$ cat config.mk
export PLATFORM = ihp-sg13g2
export DESIGN_NAME = sram_bist_flat
export DESIGN_NICKNAME = d
export VERILOG_FILES = /design/src/rtl/sram_bist_pkg.sv /design/src/rtl/sram_bist_if.sv /design/src/rtl/sram_bist_addr_gen.sv /design/src/rtl/sram_bist.sv /design/src/flat_wrapper.sv
export SDC_FILE = /design/constraint.sdc
export NUM_CORES = 1
export LEC_CHECK = 0
export ABC_AREA = 1
export BUFFER_PORTS_ARGS = -buffer_cell sg13g2_buf_2
export CORE_MARGIN = 20
export CORE_UTILIZATION = 35
export CTS_BUF_LIST = sg13g2_buf_8
export DETAILED_ROUTE_END_ITERATION = 10
export PLACE_DENSITY_LB_ADDON = 0.15
export SETUP_SLACK_MARGIN = 0.3
export SYNTH_ARGS = -nofsm -noshare
export SYNTH_HDL_FRONTEND = slang
export SYNTH_HIERARCHICAL = 1
export SYNTH_SLANG_ARGS = --single-unit
$ cat constraint.sdc
create_clock -name clk -period 1.7 [get_ports clk]
set_input_delay 0.17 -clock clk [delete_from_list [all_inputs] [get_ports clk]]
set_output_delay 0.17 -clock clk [all_outputs]
set_load 0.005 [all_outputs]
$ cat src/rtl/sram_bist_pkg.sv
// Shared types and March C- element tables for the sram_bist SRAM self-test controller.
package sram_bist_pkg;

  typedef enum logic [2:0] {
    S_IDLE,
    S_WR,
    S_RD,
    S_RW_WR,
    S_RD_ONLY,
    S_DRAIN,
    S_FIN
  } state_e;

  typedef logic [2:0] elem_t;

  // E4 is the last read-then-write element; E5 follows as the read-only sweep.
  localparam elem_t ELEM_LAST_RW = 3'd4;

  // Bit e of each table describes march element e (E0..E5).
  localparam logic [7:0] ELEM_UP  = 8'b0010_0111;
  localparam logic [7:0] ELEM_RBG = 8'b0001_0100;
  localparam logic [7:0] ELEM_WBG = 8'b0000_1010;

  function automatic logic elem_up(elem_t e);
    return ELEM_UP[e];
  endfunction

  function automatic logic elem_rbg(elem_t e);
    return ELEM_RBG[e];
  endfunction

  function automatic logic elem_wbg(elem_t e);
    return ELEM_WBG[e];
  endfunction

endpackage

$ cat src/rtl/sram_bist_if.sv
// Single-port synchronous SRAM bus between the BIST initiator and one SRAM instance.
interface sram_bist_if #(
  parameter int ADDR_W = 10,
  parameter int DATA_W = 8
);
  logic              mem_we;
  logic [ADDR_W-1:0] mem_addr;
  logic [DATA_W-1:0] mem_wdata;
  logic [DATA_W-1:0] mem_rdata;

  modport master (output mem_we, output mem_addr, output mem_wdata, input mem_rdata);
  modport slave  (input mem_we, input mem_addr, input mem_wdata, output mem_rdata);
endinterface

$ cat src/rtl/sram_bist_addr_gen.sv
// Up/down march address counter with load-first, step and end-of-sweep flag.
module sram_bist_addr_gen #(
  parameter int ADDR_W = 10
) (
  input  logic              clk,
  input  logic              rst,
  input  logic              load_i,
  input  logic              load_up_i,
  input  logic              step_i,
  input  logic              up_i,
  output logic [ADDR_W-1:0] addr_o,
  output logic              is_last_o
);

  logic [ADDR_W-1:0] addr_q, addr_d;

  always_comb begin
    addr_d = addr_q;
    if (load_i) begin
      addr_d = load_up_i ? '0 : '1;
    end else if (step_i) begin
      addr_d = up_i ? addr_q + 1'b1 : addr_q - 1'b1;
    end
  end

  always_ff @(posedge clk) begin
    if (rst) addr_q <= '0;
    else     addr_q <= addr_d;
  end

  assign addr_o    = addr_q;
  assign is_last_o = up_i ? (addr_q == '1) : (addr_q == '0);

endmodule

$ cat src/rtl/sram_bist.sv
// March C- BIST controller for one single-port SRAM with 1-cycle registered read.
// Define SRAM_BIST_STOP_ON_FAIL_EN to abort to FIN on the first miscompare.
module sram_bist
  import sram_bist_pkg::*;
#(
  parameter int ADDR_W = 10,
  parameter int DATA_W = 8
) (
  input  logic               clk,
  input  logic               rst,
  input  logic               start_i,
  sram_bist_if.master        mem,
  output logic               busy_o,
  output logic               done_o,
  output logic               fail_o,
  output logic [ADDR_W-1:0]  fail_addr_o,
  output logic [DATA_W-1:0]  fail_rdata_o
);

  state_e            state_q, state_d;
  elem_t             elem_q, elem_d;
  logic              pend_q;
  logic [ADDR_W-1:0] pend_addr_q;
  logic              busy_q, busy_d, we_q, we_d, done_q, fail_q;
  logic [DATA_W-1:0] wdata_q, wdata_d, fail_rdata_q;
  logic [ADDR_W-1:0] fail_addr_q, cmp_addr, addr;
  logic              load, load_up, step, is_last, cmp_en, cmp_bg, miscmp;

  sram_bist_addr_gen #(.ADDR_W(ADDR_W)) u_addr_gen (
    .clk       (clk),
    .rst       (rst),
    .load_i    (load),
    .load_up_i (load_up),
    .step_i    (step),
    .up_i      (elem_up(elem_q)),
    .addr_o    (addr),
    .is_last_o (is_last)
  );

  always_comb begin
    state_d  = state_q;
    elem_d   = elem_q;
    load     = 1'b0;
    load_up  = 1'b1;
    step     = 1'b0;
    cmp_en   = 1'b0;
    cmp_bg   = 1'b0;
    cmp_addr = addr;
    unique case (state_q)
      S_IDLE: if (start_i) begin
        state_d = S_WR;
        elem_d  = '0;
        load    = 1'b1;
      end
      S_WR: if (is_last) begin
        state_d = S_RD;
        elem_d  = 3'd1;
        load    = 1'b1;
        load_up = elem_up(3'd1);
      end else begin
        step = 1'b1;
      end
      S_RD: state_d = S_RW_WR;
      S_RW_WR: begin
        cmp_en = 1'b1;
        cmp_bg = elem_rbg(elem_q);
        if (!is_last) begin
          step    = 1'b1;
          state_d = S_RD;
        end else begin
          elem_d  = elem_q + 1'b1;
          load    = 1'b1;
          load_up = elem_up(elem_d);
          state_d = (elem_q == ELEM_LAST_RW) ? S_RD_ONLY : S_RD;
        end
      end
      // E5 data arrives one cycle after its address, so compare the pipelined address.
      S_RD_ONLY: begin
        cmp_en   = pend_q;
        cmp_bg   = elem_rbg(elem_q);
        cmp_addr = pend_addr_q;
        if (is_last) state_d = S_DRAIN;
        else         step    = 1'b1;
      end
      S_DRAIN: begin
        cmp_en   = pend_q;
        cmp_bg   = elem_rbg(elem_q);
        cmp_addr = pend_addr_q;
        state_d  = S_FIN;
      end
      S_FIN:   state_d = S_IDLE;
      default: state_d = S_IDLE;
    endcase

    miscmp = cmp_en && (mem.mem_rdata != {DATA_W{cmp_bg}});
`ifdef SRAM_BIST_STOP_ON_FAIL_EN
    if (miscmp) begin
      state_d = S_FIN;
      load    = 1'b0;
      step    = 1'b0;
    end
`endif

    busy_d  = state_d inside {S_WR, S_RD, S_RW_WR, S_RD_ONLY, S_DRAIN};
    we_d    = state_d inside {S_WR, S_RW_WR};
    wdata_d = we_d ? {DATA_W{elem_wbg(elem_d)}} : '0;
  end

  always_ff @(posedge clk) begin
    if (rst) begin
      state_q      <= S_IDLE;
      elem_q       <= '0;
      pend_q       <= 1'b0;
      pend_addr_q  <= '0;
      busy_q       <= 1'b0;
      we_q         <= 1'b0;
      wdata_q      <= '0;
      done_q       <= 1'b0;
      fail_q       <= 1'b0;
      fail_addr_q  <= '0;
      fail_rdata_q <= '0;
    end else begin
      state_q     <= state_d;
      elem_q      <= elem_d;
      pend_q      <= (state_q == S_RD_ONLY);
      pend_addr_q <= addr;
      busy_q      <= busy_d;
      we_q        <= we_d;
      wdata_q     <= wdata_d;
      if (state_q == S_IDLE && start_i) begin
        done_q       <= 1'b0;
        fail_q       <= 1'b0;
        fail_addr_q  <= '0;
        fail_rdata_q <= '0;
      end else begin
        if (state_d == S_FIN) done_q <= 1'b1;
        if (miscmp) begin
          fail_q <= 1'b1;
          if (!fail_q) begin
            fail_addr_q  <= cmp_addr;
            fail_rdata_q <= mem.mem_rdata;
          end
        end
      end
    end
  end

  assign mem.mem_we    = we_q;
  assign mem.mem_addr  = addr;
  assign mem.mem_wdata = wdata_q;
  assign busy_o        = busy_q;
  assign done_o        = done_q;
  assign fail_o        = fail_q;
  assign fail_addr_o   = fail_addr_q;
  assign fail_rdata_o  = fail_rdata_q;

endmodule

$ cat src/flat_wrapper.sv
// flat-port wrapper written by rule: the top's interface ports become plain ports
module sram_bist_flat import sram_bist_pkg::*;
#(
  parameter int ADDR_W = 10,
  parameter int DATA_W = 8
)
  (clk, rst, start_i, busy_o, done_o, fail_o, fail_addr_o, fail_rdata_o, mem_mem_we, mem_mem_addr, mem_mem_wdata, mem_mem_rdata);
  sram_bist_if #(.ADDR_W(ADDR_W), .DATA_W(DATA_W)) mem_i ();
  input  logic clk;
  input  logic rst;
  input  logic start_i;
  output logic busy_o;
  output logic done_o;
  output logic fail_o;
  output logic [ADDR_W-1:0] fail_addr_o;
  output logic [DATA_W-1:0] fail_rdata_o;
  output wire logic [$bits(mem_i.mem_we)-1:0] mem_mem_we;
  output wire logic [$bits(mem_i.mem_addr)-1:0] mem_mem_addr;
  output wire logic [$bits(mem_i.mem_wdata)-1:0] mem_mem_wdata;
  input wire logic [$bits(mem_i.mem_rdata)-1:0] mem_mem_rdata;
  assign mem_mem_we = mem_i.mem_we;
  assign mem_mem_addr = mem_i.mem_addr;
  assign mem_mem_wdata = mem_i.mem_wdata;
  assign mem_i.mem_rdata = mem_mem_rdata;
  sram_bist #(.ADDR_W(ADDR_W), .DATA_W(DATA_W)) u_core (.clk(clk), .rst(rst), .start_i(start_i), .mem(mem_i), .busy_o(busy_o), .done_o(done_o), .fail_o(fail_o), .fail_addr_o(fail_addr_o), .fail_rdata_o(fail_rdata_o));
endmodule
==> flow_metrics.py, run 1 <==
metrics = {
    "floorplanning": {
        "core_area_mm2": 0.0152,
        "fp.dieW_um": 166,
        "fp.dieH_um": 166,
        "nWellTaps": 0,
        "rows": 32,
        "pin_count": 51,
        "die_area_mm2": 0.0276,
        "start_util_pct": 36.7,
    },
    "worst_setup_path": {
        "start_kind": "flip-flop",
        "worst-setup-path-type": "reg2reg",
        "arrival_ps": 1400,
        "end_kind": "flip-flop",
        "critPathRequiredTime_ps": 1740,
        "path_max_fanout": 5,
    },
    "global_route": {
        "grt_usage_pct": 5.37,
        "grt_pass1_wl_um": 17300,
        "antenna_found_initial": 0,
        "grt_max_degree": 9,
        "grt_pass1_vias": 2841,
        "grt-ovfl-total": 0,
    },
    "final_layout": {
        "instances_no_fill": 555,
        "synthToLayoutAreaGrowth_pct": 25.8,
        "final_cell_mix": "67 x nand2_1, 57 x buf_2, 52 x tiehi, 47 x inv_1, 46 x buf_1",
        "drive_gt1_share_pct": 23.1,
        "num-nets-final": 561,
        "final_common_cell": "nand2_1",
        "antenna_cells": 0,
    },
    "routing": {
        "num_vias": 2826,
        "routed-wl-metal4_um": 346,
        "drt-metal2-wl_um": 5790,
        "metal3WireLength_um": 4890,
        "initialDrtViolationCount": 170,
        "drt_first_pass_iters": 4,
        "ant_nets": 0,
        "wirelength_um": 11000,
        "drcViolationCount": 0,
        "via_per_inst": 5.09,
        "post_drt_wl_per_cell_um": 19.9,
    },
    "clocking": {
        "numClockSinks": 52,
        "cts_buffers": 9,
        "htree_levels": 3,
        "insertion_delay_ps": 180,
        "clk_pin_slew_ps": 30,
        "hold_buffers": 0,
        "cts_tree": "built",
        "clockBufferDepth": 2,
        "cts-root-buf": "buf_8",
    },
    "sta": {
        "period_needed_ps": 1360,
        "fanout_violations": 0,
        "rsz0062_at_grt": "true",
        "final-hold-violation-count": 0,
        "slew_viol_final": 0,
        "finalClockSkew_ps": 4.13,
        "timing.fmax_mhz": 734,
        "slew_headroom_pct": 87.0,
        "worst_slew_pin_slew_ps": 326,
        "period_share_pct": 80.1,
        "fin_setup_tns_ps": 0,
        "finalSetupViolations": 0,
    },
    "place": {
        "gp_congestion": 0.512,
        "dp_hpwl_um": 8330,
        "io_buffers": 50,
        "placedCellCount": 506,
    },
    "min_path": {
        "hp-class": "in2reg",
    },
    "synth": {
        "avgSynthCellArea_um2": 13.9,
        "synth.cell_area_mm2": 0.00558,
        "synth-seq-area-share_pct": 45.7,
        "synth_cell_types": 29,
        "synthCells": 400,
        "ys_ff_latch": 52,
        "ys_warn_count": 5,
    },
    "pwr": {
        "p_per_area_mw_per_mm2": 372,
        "ir_drop_v": 0.00931,
        "p_leak_uw": 0.536,
    },
    "job": {
        "max_cap_violations": 0,
    },
    "run_status": {
        "status": "completed",
    },
}
-- synthesized netlist by cell type --
cell type / number / area share, %
nand2_1: 76 / 9.9
dfrbpq_1: 52 / 46
inv_1: 42 / 4.1
nand3_1: 38 / 6.2
nor2_1: 35 / 4.6
a21oi_1: 33 / 5.4
nor2b_1: 27 / 4.4
o21ai_1: 14 / 2.3
buf_1: 12 / 1.6
nand2b_2: 10 / 2.6
nor2b_2: 10 / 2.3
nand2b_1: 9 / 1.5
xnor2_1: 8 / 2.1
nand4_1: 5 / 0.98
nor3_1: 5 / 0.81
nand2_2: 4 / 0.78
xor2_1: 4 / 1.0
buf_8: 2 / 0.85
inv_2: 2 / 0.26
nor2_2: 2 / 0.39
tiehi: 2 / 0.26
a221oi_1: 1 / 0.26
and2_1: 1 / 0.16
buf_16: 1 / 0.81
buf_2: 1 / 0.16
inv_4: 1 / 0.20
nand3b_1: 1 / 0.23
nor4_1: 1 / 0.20
or3_1: 1 / 0.23
-- routing by layer --
layer | up-vias | global-route usage, % | share of wire [%]
Metal1 | 1559 | - | -
Metal2 | 1189 | 13.1 | 53
Metal5 | - | 0 | 0
Metal4 | 0 | 0 | 3.1
Metal3 | 78 | 8.90 | 44
-- area by class of cell --
class | count | area (µm²)
clock inverters | 7 | 38.1
clock buffers | 9 | 212
flip-flops and latches | 52 | 2560
multi-input cells | 285 | 2670
tie cells | 52 | 377
repair buffers | 105 | 898
fillers | 973 | 8190
inverters | 45 | 265
-- state kept, by name (all words and copies together), names as in the netlist, named ones only --
register	flops
u_core/u_addr_gen/addr_o	10
u_core/elem_q	3
u_core/mem.mem_we	1
u_core/state_q	3
u_core/fail_o	1
u_core/done_o	1
u_core/mem.mem_wdata	1
u_core/pend_q	1
u_core/pend_addr_q	10
u_core/fail_addr_o	10
u_core/fail_rdata_o	8
u_core/busy_o	1
-- per-stage QoR --
step                hold slack (ps)  total power [µW]  util (%)  area, µm²  worst slack [ps]
global route                    169              2710      46.1       7020               243
CTS                             154              2620      44.3       6740               313
finish                          163              2610      46.1       7020               338
global placement                279              1880      41.9       6380               166
floorplan                       223              1820         -       5950               309
detailed placement              286              1880      41.9       6380               103
-- path summary, 6_finish.rpt --
| check | from | to | slack (ps) | cells after the start |
|---|---|---|---|---|
| worst max-delay path | u_core/u_addr_gen/addr_o[4]$_SDFFE_PP0P_ | u_core/u_addr_gen/addr_o[1]$_SDFFE_PP0P_ | 340 | 10 |
| worst max register to register | u_core/u_addr_gen/addr_o[4]$_SDFFE_PP0P_ | u_core/u_addr_gen/addr_o[1]$_SDFFE_PP0P_ | 340 | 10 |
| worst min-delay path | rst | u_core/u_addr_gen/addr_o[3]$_SDFFE_PP0P_ | 160 | 2 |
| worst min register to register | u_core/fail_rdata_o[3]$_SDFFE_PP0P_ | u_core/fail_rdata_o[3]$_SDFFE_PP0P_ | 290 | 2 |
-- power breakdown --
group          internal (µW)  switching [µW]  total [µW]
sequential              1690            12.1        1700
clock                    403             324         727
combinational           69.5             116         186
-- cells by family after synthesis --
logic type / synth area share [%]
simple gates: 35.1
buf+inv: 7.93
flops: 45.7
compound gates: 7.90
xor+xnor: 3.12
other cells: 0.260
-- worst max-delay path, stage by stage, from the launching register on --
cell and delay, ps:
dfrbpq_2 210, nand4_1 140, nor2_1 80, nand4_1 120, nand2_2 80, nand2_2 80, nor2_2 90, nand2_2 60
nor2_2 120, nor2_2 110, a221oi_1 130
-- what timing repair did --
action	CTS	global route
gates resized for setup	13	27
pin swaps	2	14
setup endpoints to repair	15	31
setup buffers	9	24
hold endpoints to repair	0	0
(Power assumes the default switching activity.)
==> inputs of run 2 (changes only) <==
- clock period: 1.7 -> 1.3 ns (I/O delays scaled with it)
==> flow_metrics.py, run 2 (synthesis gave the netlist of run 1 again) <==
metrics = {
    "clocking": {
        "clockBufferDepth": 2,
        "htree_levels": 3,
        "numClockSinks": 52,
        "cts_tree": "built",
        "insertion_delay_ps": 180,
        "cts_buffers": 9,
        "hold_buffers": 0,
        "cts-root-buf": "buf_8",
        "clk_pin_slew_ps": 30,
    },
    "worst_setup_path": {
        "crit_top_cell": "nand2_2",
        "cpPeakStageDelay_ps": 200,
        "path_cells": "nand4_1 -> nor2_1 -> nand4_1 -> nand2_2 -> nand2_2 -> nor2_2 -> buf_2 -> nand3_1 -> nand2_2 -> nand2_1 -> a21oi_1",
        "startpoint": "u_core/u_addr_gen/addr_o[5]$_SDFFE_PP0P_",
        "end_kind": "flip-flop",
        "worst_r2r_path_depth": 11,
        "arrival_ps": 1360,
        "slowest_stage": "dfrbpq_2",
        "critPathRequiredTime_ps": 1350,
        "start_kind": "flip-flop",
        "crit_buf_inv": 1,
        "worst-setup-path-type": "reg2reg",
        "timing.rr.start": "u_core/u_addr_gen/addr_o[5]$_SDFFE_PP0P_",
        "path_max_fanout": 4,
        "r2r_slack_ps": -9,
        "crit_family": "simple AND/OR/NAND/NOR gates",
    },
    "floorplanning": {
        "fp.dieW_um": 166,
        "rows": 32,
        "nWellTaps": 0,
        "core_area_mm2": 0.0152,
        "fp.dieH_um": 166,
        "start_util_pct": 36.7,
        "die_area_mm2": 0.0276,
        "pin_count": 51,
    },
    "routing": {
        "drt-metal2-wl_um": 6320,
        "top_layer": "Metal5",
        "drcViolationCount": 0,
        "wirelength_um": 11300,
        "initialDrtViolationCount": 96,
        "routed-wl-metal4_um": 187,
        "metal3WireLength_um": 4740,
        "num_vias": 2876,
        "via_per_inst": 4.98,
        "drt_first_pass_iters": 7,
        "post_drt_wl_per_cell_um": 19.5,
        "ant_nets": 0,
    },
    "pwr": {
        "ir_drop_v": 0.00779,
        "p_per_area_mw_per_mm2": 460,
        "p_clk_share_pct": 27.2,
        "power_switching_uw": 585,
        "p_comb_share_pct": 8.1,
        "power.internal_uw": 2850,
        "finalPower_uw": 3430,
        "swShare_pct": 17.1,
        "power_frac_seq_pct": 64.7,
        "p_leak_uw": 0.515,
    },
    "place": {
        "gp_congestion": 0.513,
        "dp_hpwl_um": 8520,
        "placed_area_mm2": 0.00670,
        "io_buffers": 50,
    },
    "final_layout": {
        "post-route-util_pct": 49.0,
        "multi_input_area_mm2": 0.00280,
        "antenna_cells": 0,
        "final_common_cell": "buf_2",
        "num-nets-final": 584,
        "drive_gt1_share_pct": 30.4,
        "stdcell_area_mm2": 0.00746,
        "synthToLayoutAreaGrowth_pct": 33.7,
        "regArea_mm2": 0.00256,
        "final_cell_mix": "64 x buf_2, 60 x nand2_1, 52 x buf_1, 52 x tiehi",
        "fillers": 965,
    },
    "job": {
        "max_cap_violations": 0,
    },
    "run_status": {
        "status": "finished, violations left",
        "violations": "negative setup slack",
    },
    "sta": {
        "fin_setup_tns_ps": -8.54,
        "timing.fmax_mhz": 764,
        "period_share_pct": 101,
        "final-hold-violation-count": 0,
        "slew_viol_final": 0,
        "rsz0062_at_grt": "true",
        "worst_slew_pin_slew_ps": 239,
        "finalClockSkew_ps": 3.97,
        "slew_headroom_pct": 90.5,
        "fin_ws_ps": -8.54,
        "fanout_violations": 0,
        "finalSetupViolations": 1,
        "period_needed_ps": 1310,
    },
    "global_route": {
        "grt_max_degree": 9,
        "grt_pass1_wl_um": 17900,
        "grt-ovfl-total": 0,
        "antenna_found_initial": 0,
        "grt_usage_pct": 5.50,
        "grt_pass1_vias": 2911,
    },
    "min_path": {
        "holdPathEnd": "u_core/fail_rdata_o[6]$_SDFFE_PP0P_",
        "hp-class": "in2reg",
        "hold_depth": 5,
        "min_from": "mem_mem_rdata[6]",
    },
}
## run 2: cell type report
class	instances	area share (%)
multi-input cells	285	37.5
flip-flops and latches	52	34.3
repair buffers	128	16.2
tie cells	52	5.06
inverters	45	3.58
clock buffers	9	2.85
clock inverters	7	0.511
## run 2: worst max path at each step
stage	end	slack, ps	cells past startpoint
3_3_place_gp	u_core/u_addr_gen/addr_o[1]$_SDFFE_PP0P_	50	10
5_1_grt	flip-flop	-90	11
6_report	flip-flop	-9	11
2_1_floorplan	u_core/u_addr_gen/addr_o[1]$_SDFFE_PP0P_	-10	11
3_5_place_dp	u_core/u_addr_gen/addr_o[9]$_SDFFE_PP0P_	10	9
4_1_cts	u_core/busy_o$_SDFF_PP0_	3	12
## run 2: tightest hold or removal path, delay by kind of cell
kind | cells | cell delay, ps
simple gates | 3 | 150
buf+inv | 2 | 100
## run 2: what timing repair did
action / 4_1_cts / 5_1_grt
endpoints found under the setup margin: 40 / 40
pin swaps: 29 / 20
gates resized for setup: 43 / 18
setup buffers: 21 / 7
gates cloned: 0 / 0
## run 2: routing by layer
layer | GRT usage [%] | vias up
Metal3 | 8.53 | 49
Metal5 | 0 | -
Metal4 | 0 | 2
Metal2 | 14.1 | 1217
Metal1 | - | 1608
## run 2: power by group through the flow
stage	registers, µW	logic (µW)	clock network [µW]
floorplan	2240	134	0
global placement	2240	241	0
detailed placement	2240	240	0
CTS	2220	271	969
global route	2220	311	1020
finish	2220	277	933
## run 2: stage by stage
step / setup WS, ps / hold slack (ps) / std cells
after floorplan: -14.2 / 183 / 450
after global placement: 47.2 / 285 / 534
after detailed placement: 9.81 / 286 / 534
after CTS: 3.11 / 216 / 571
after global routing: -92.5 / 225 / 578
final: -8.54 / 229 / 578
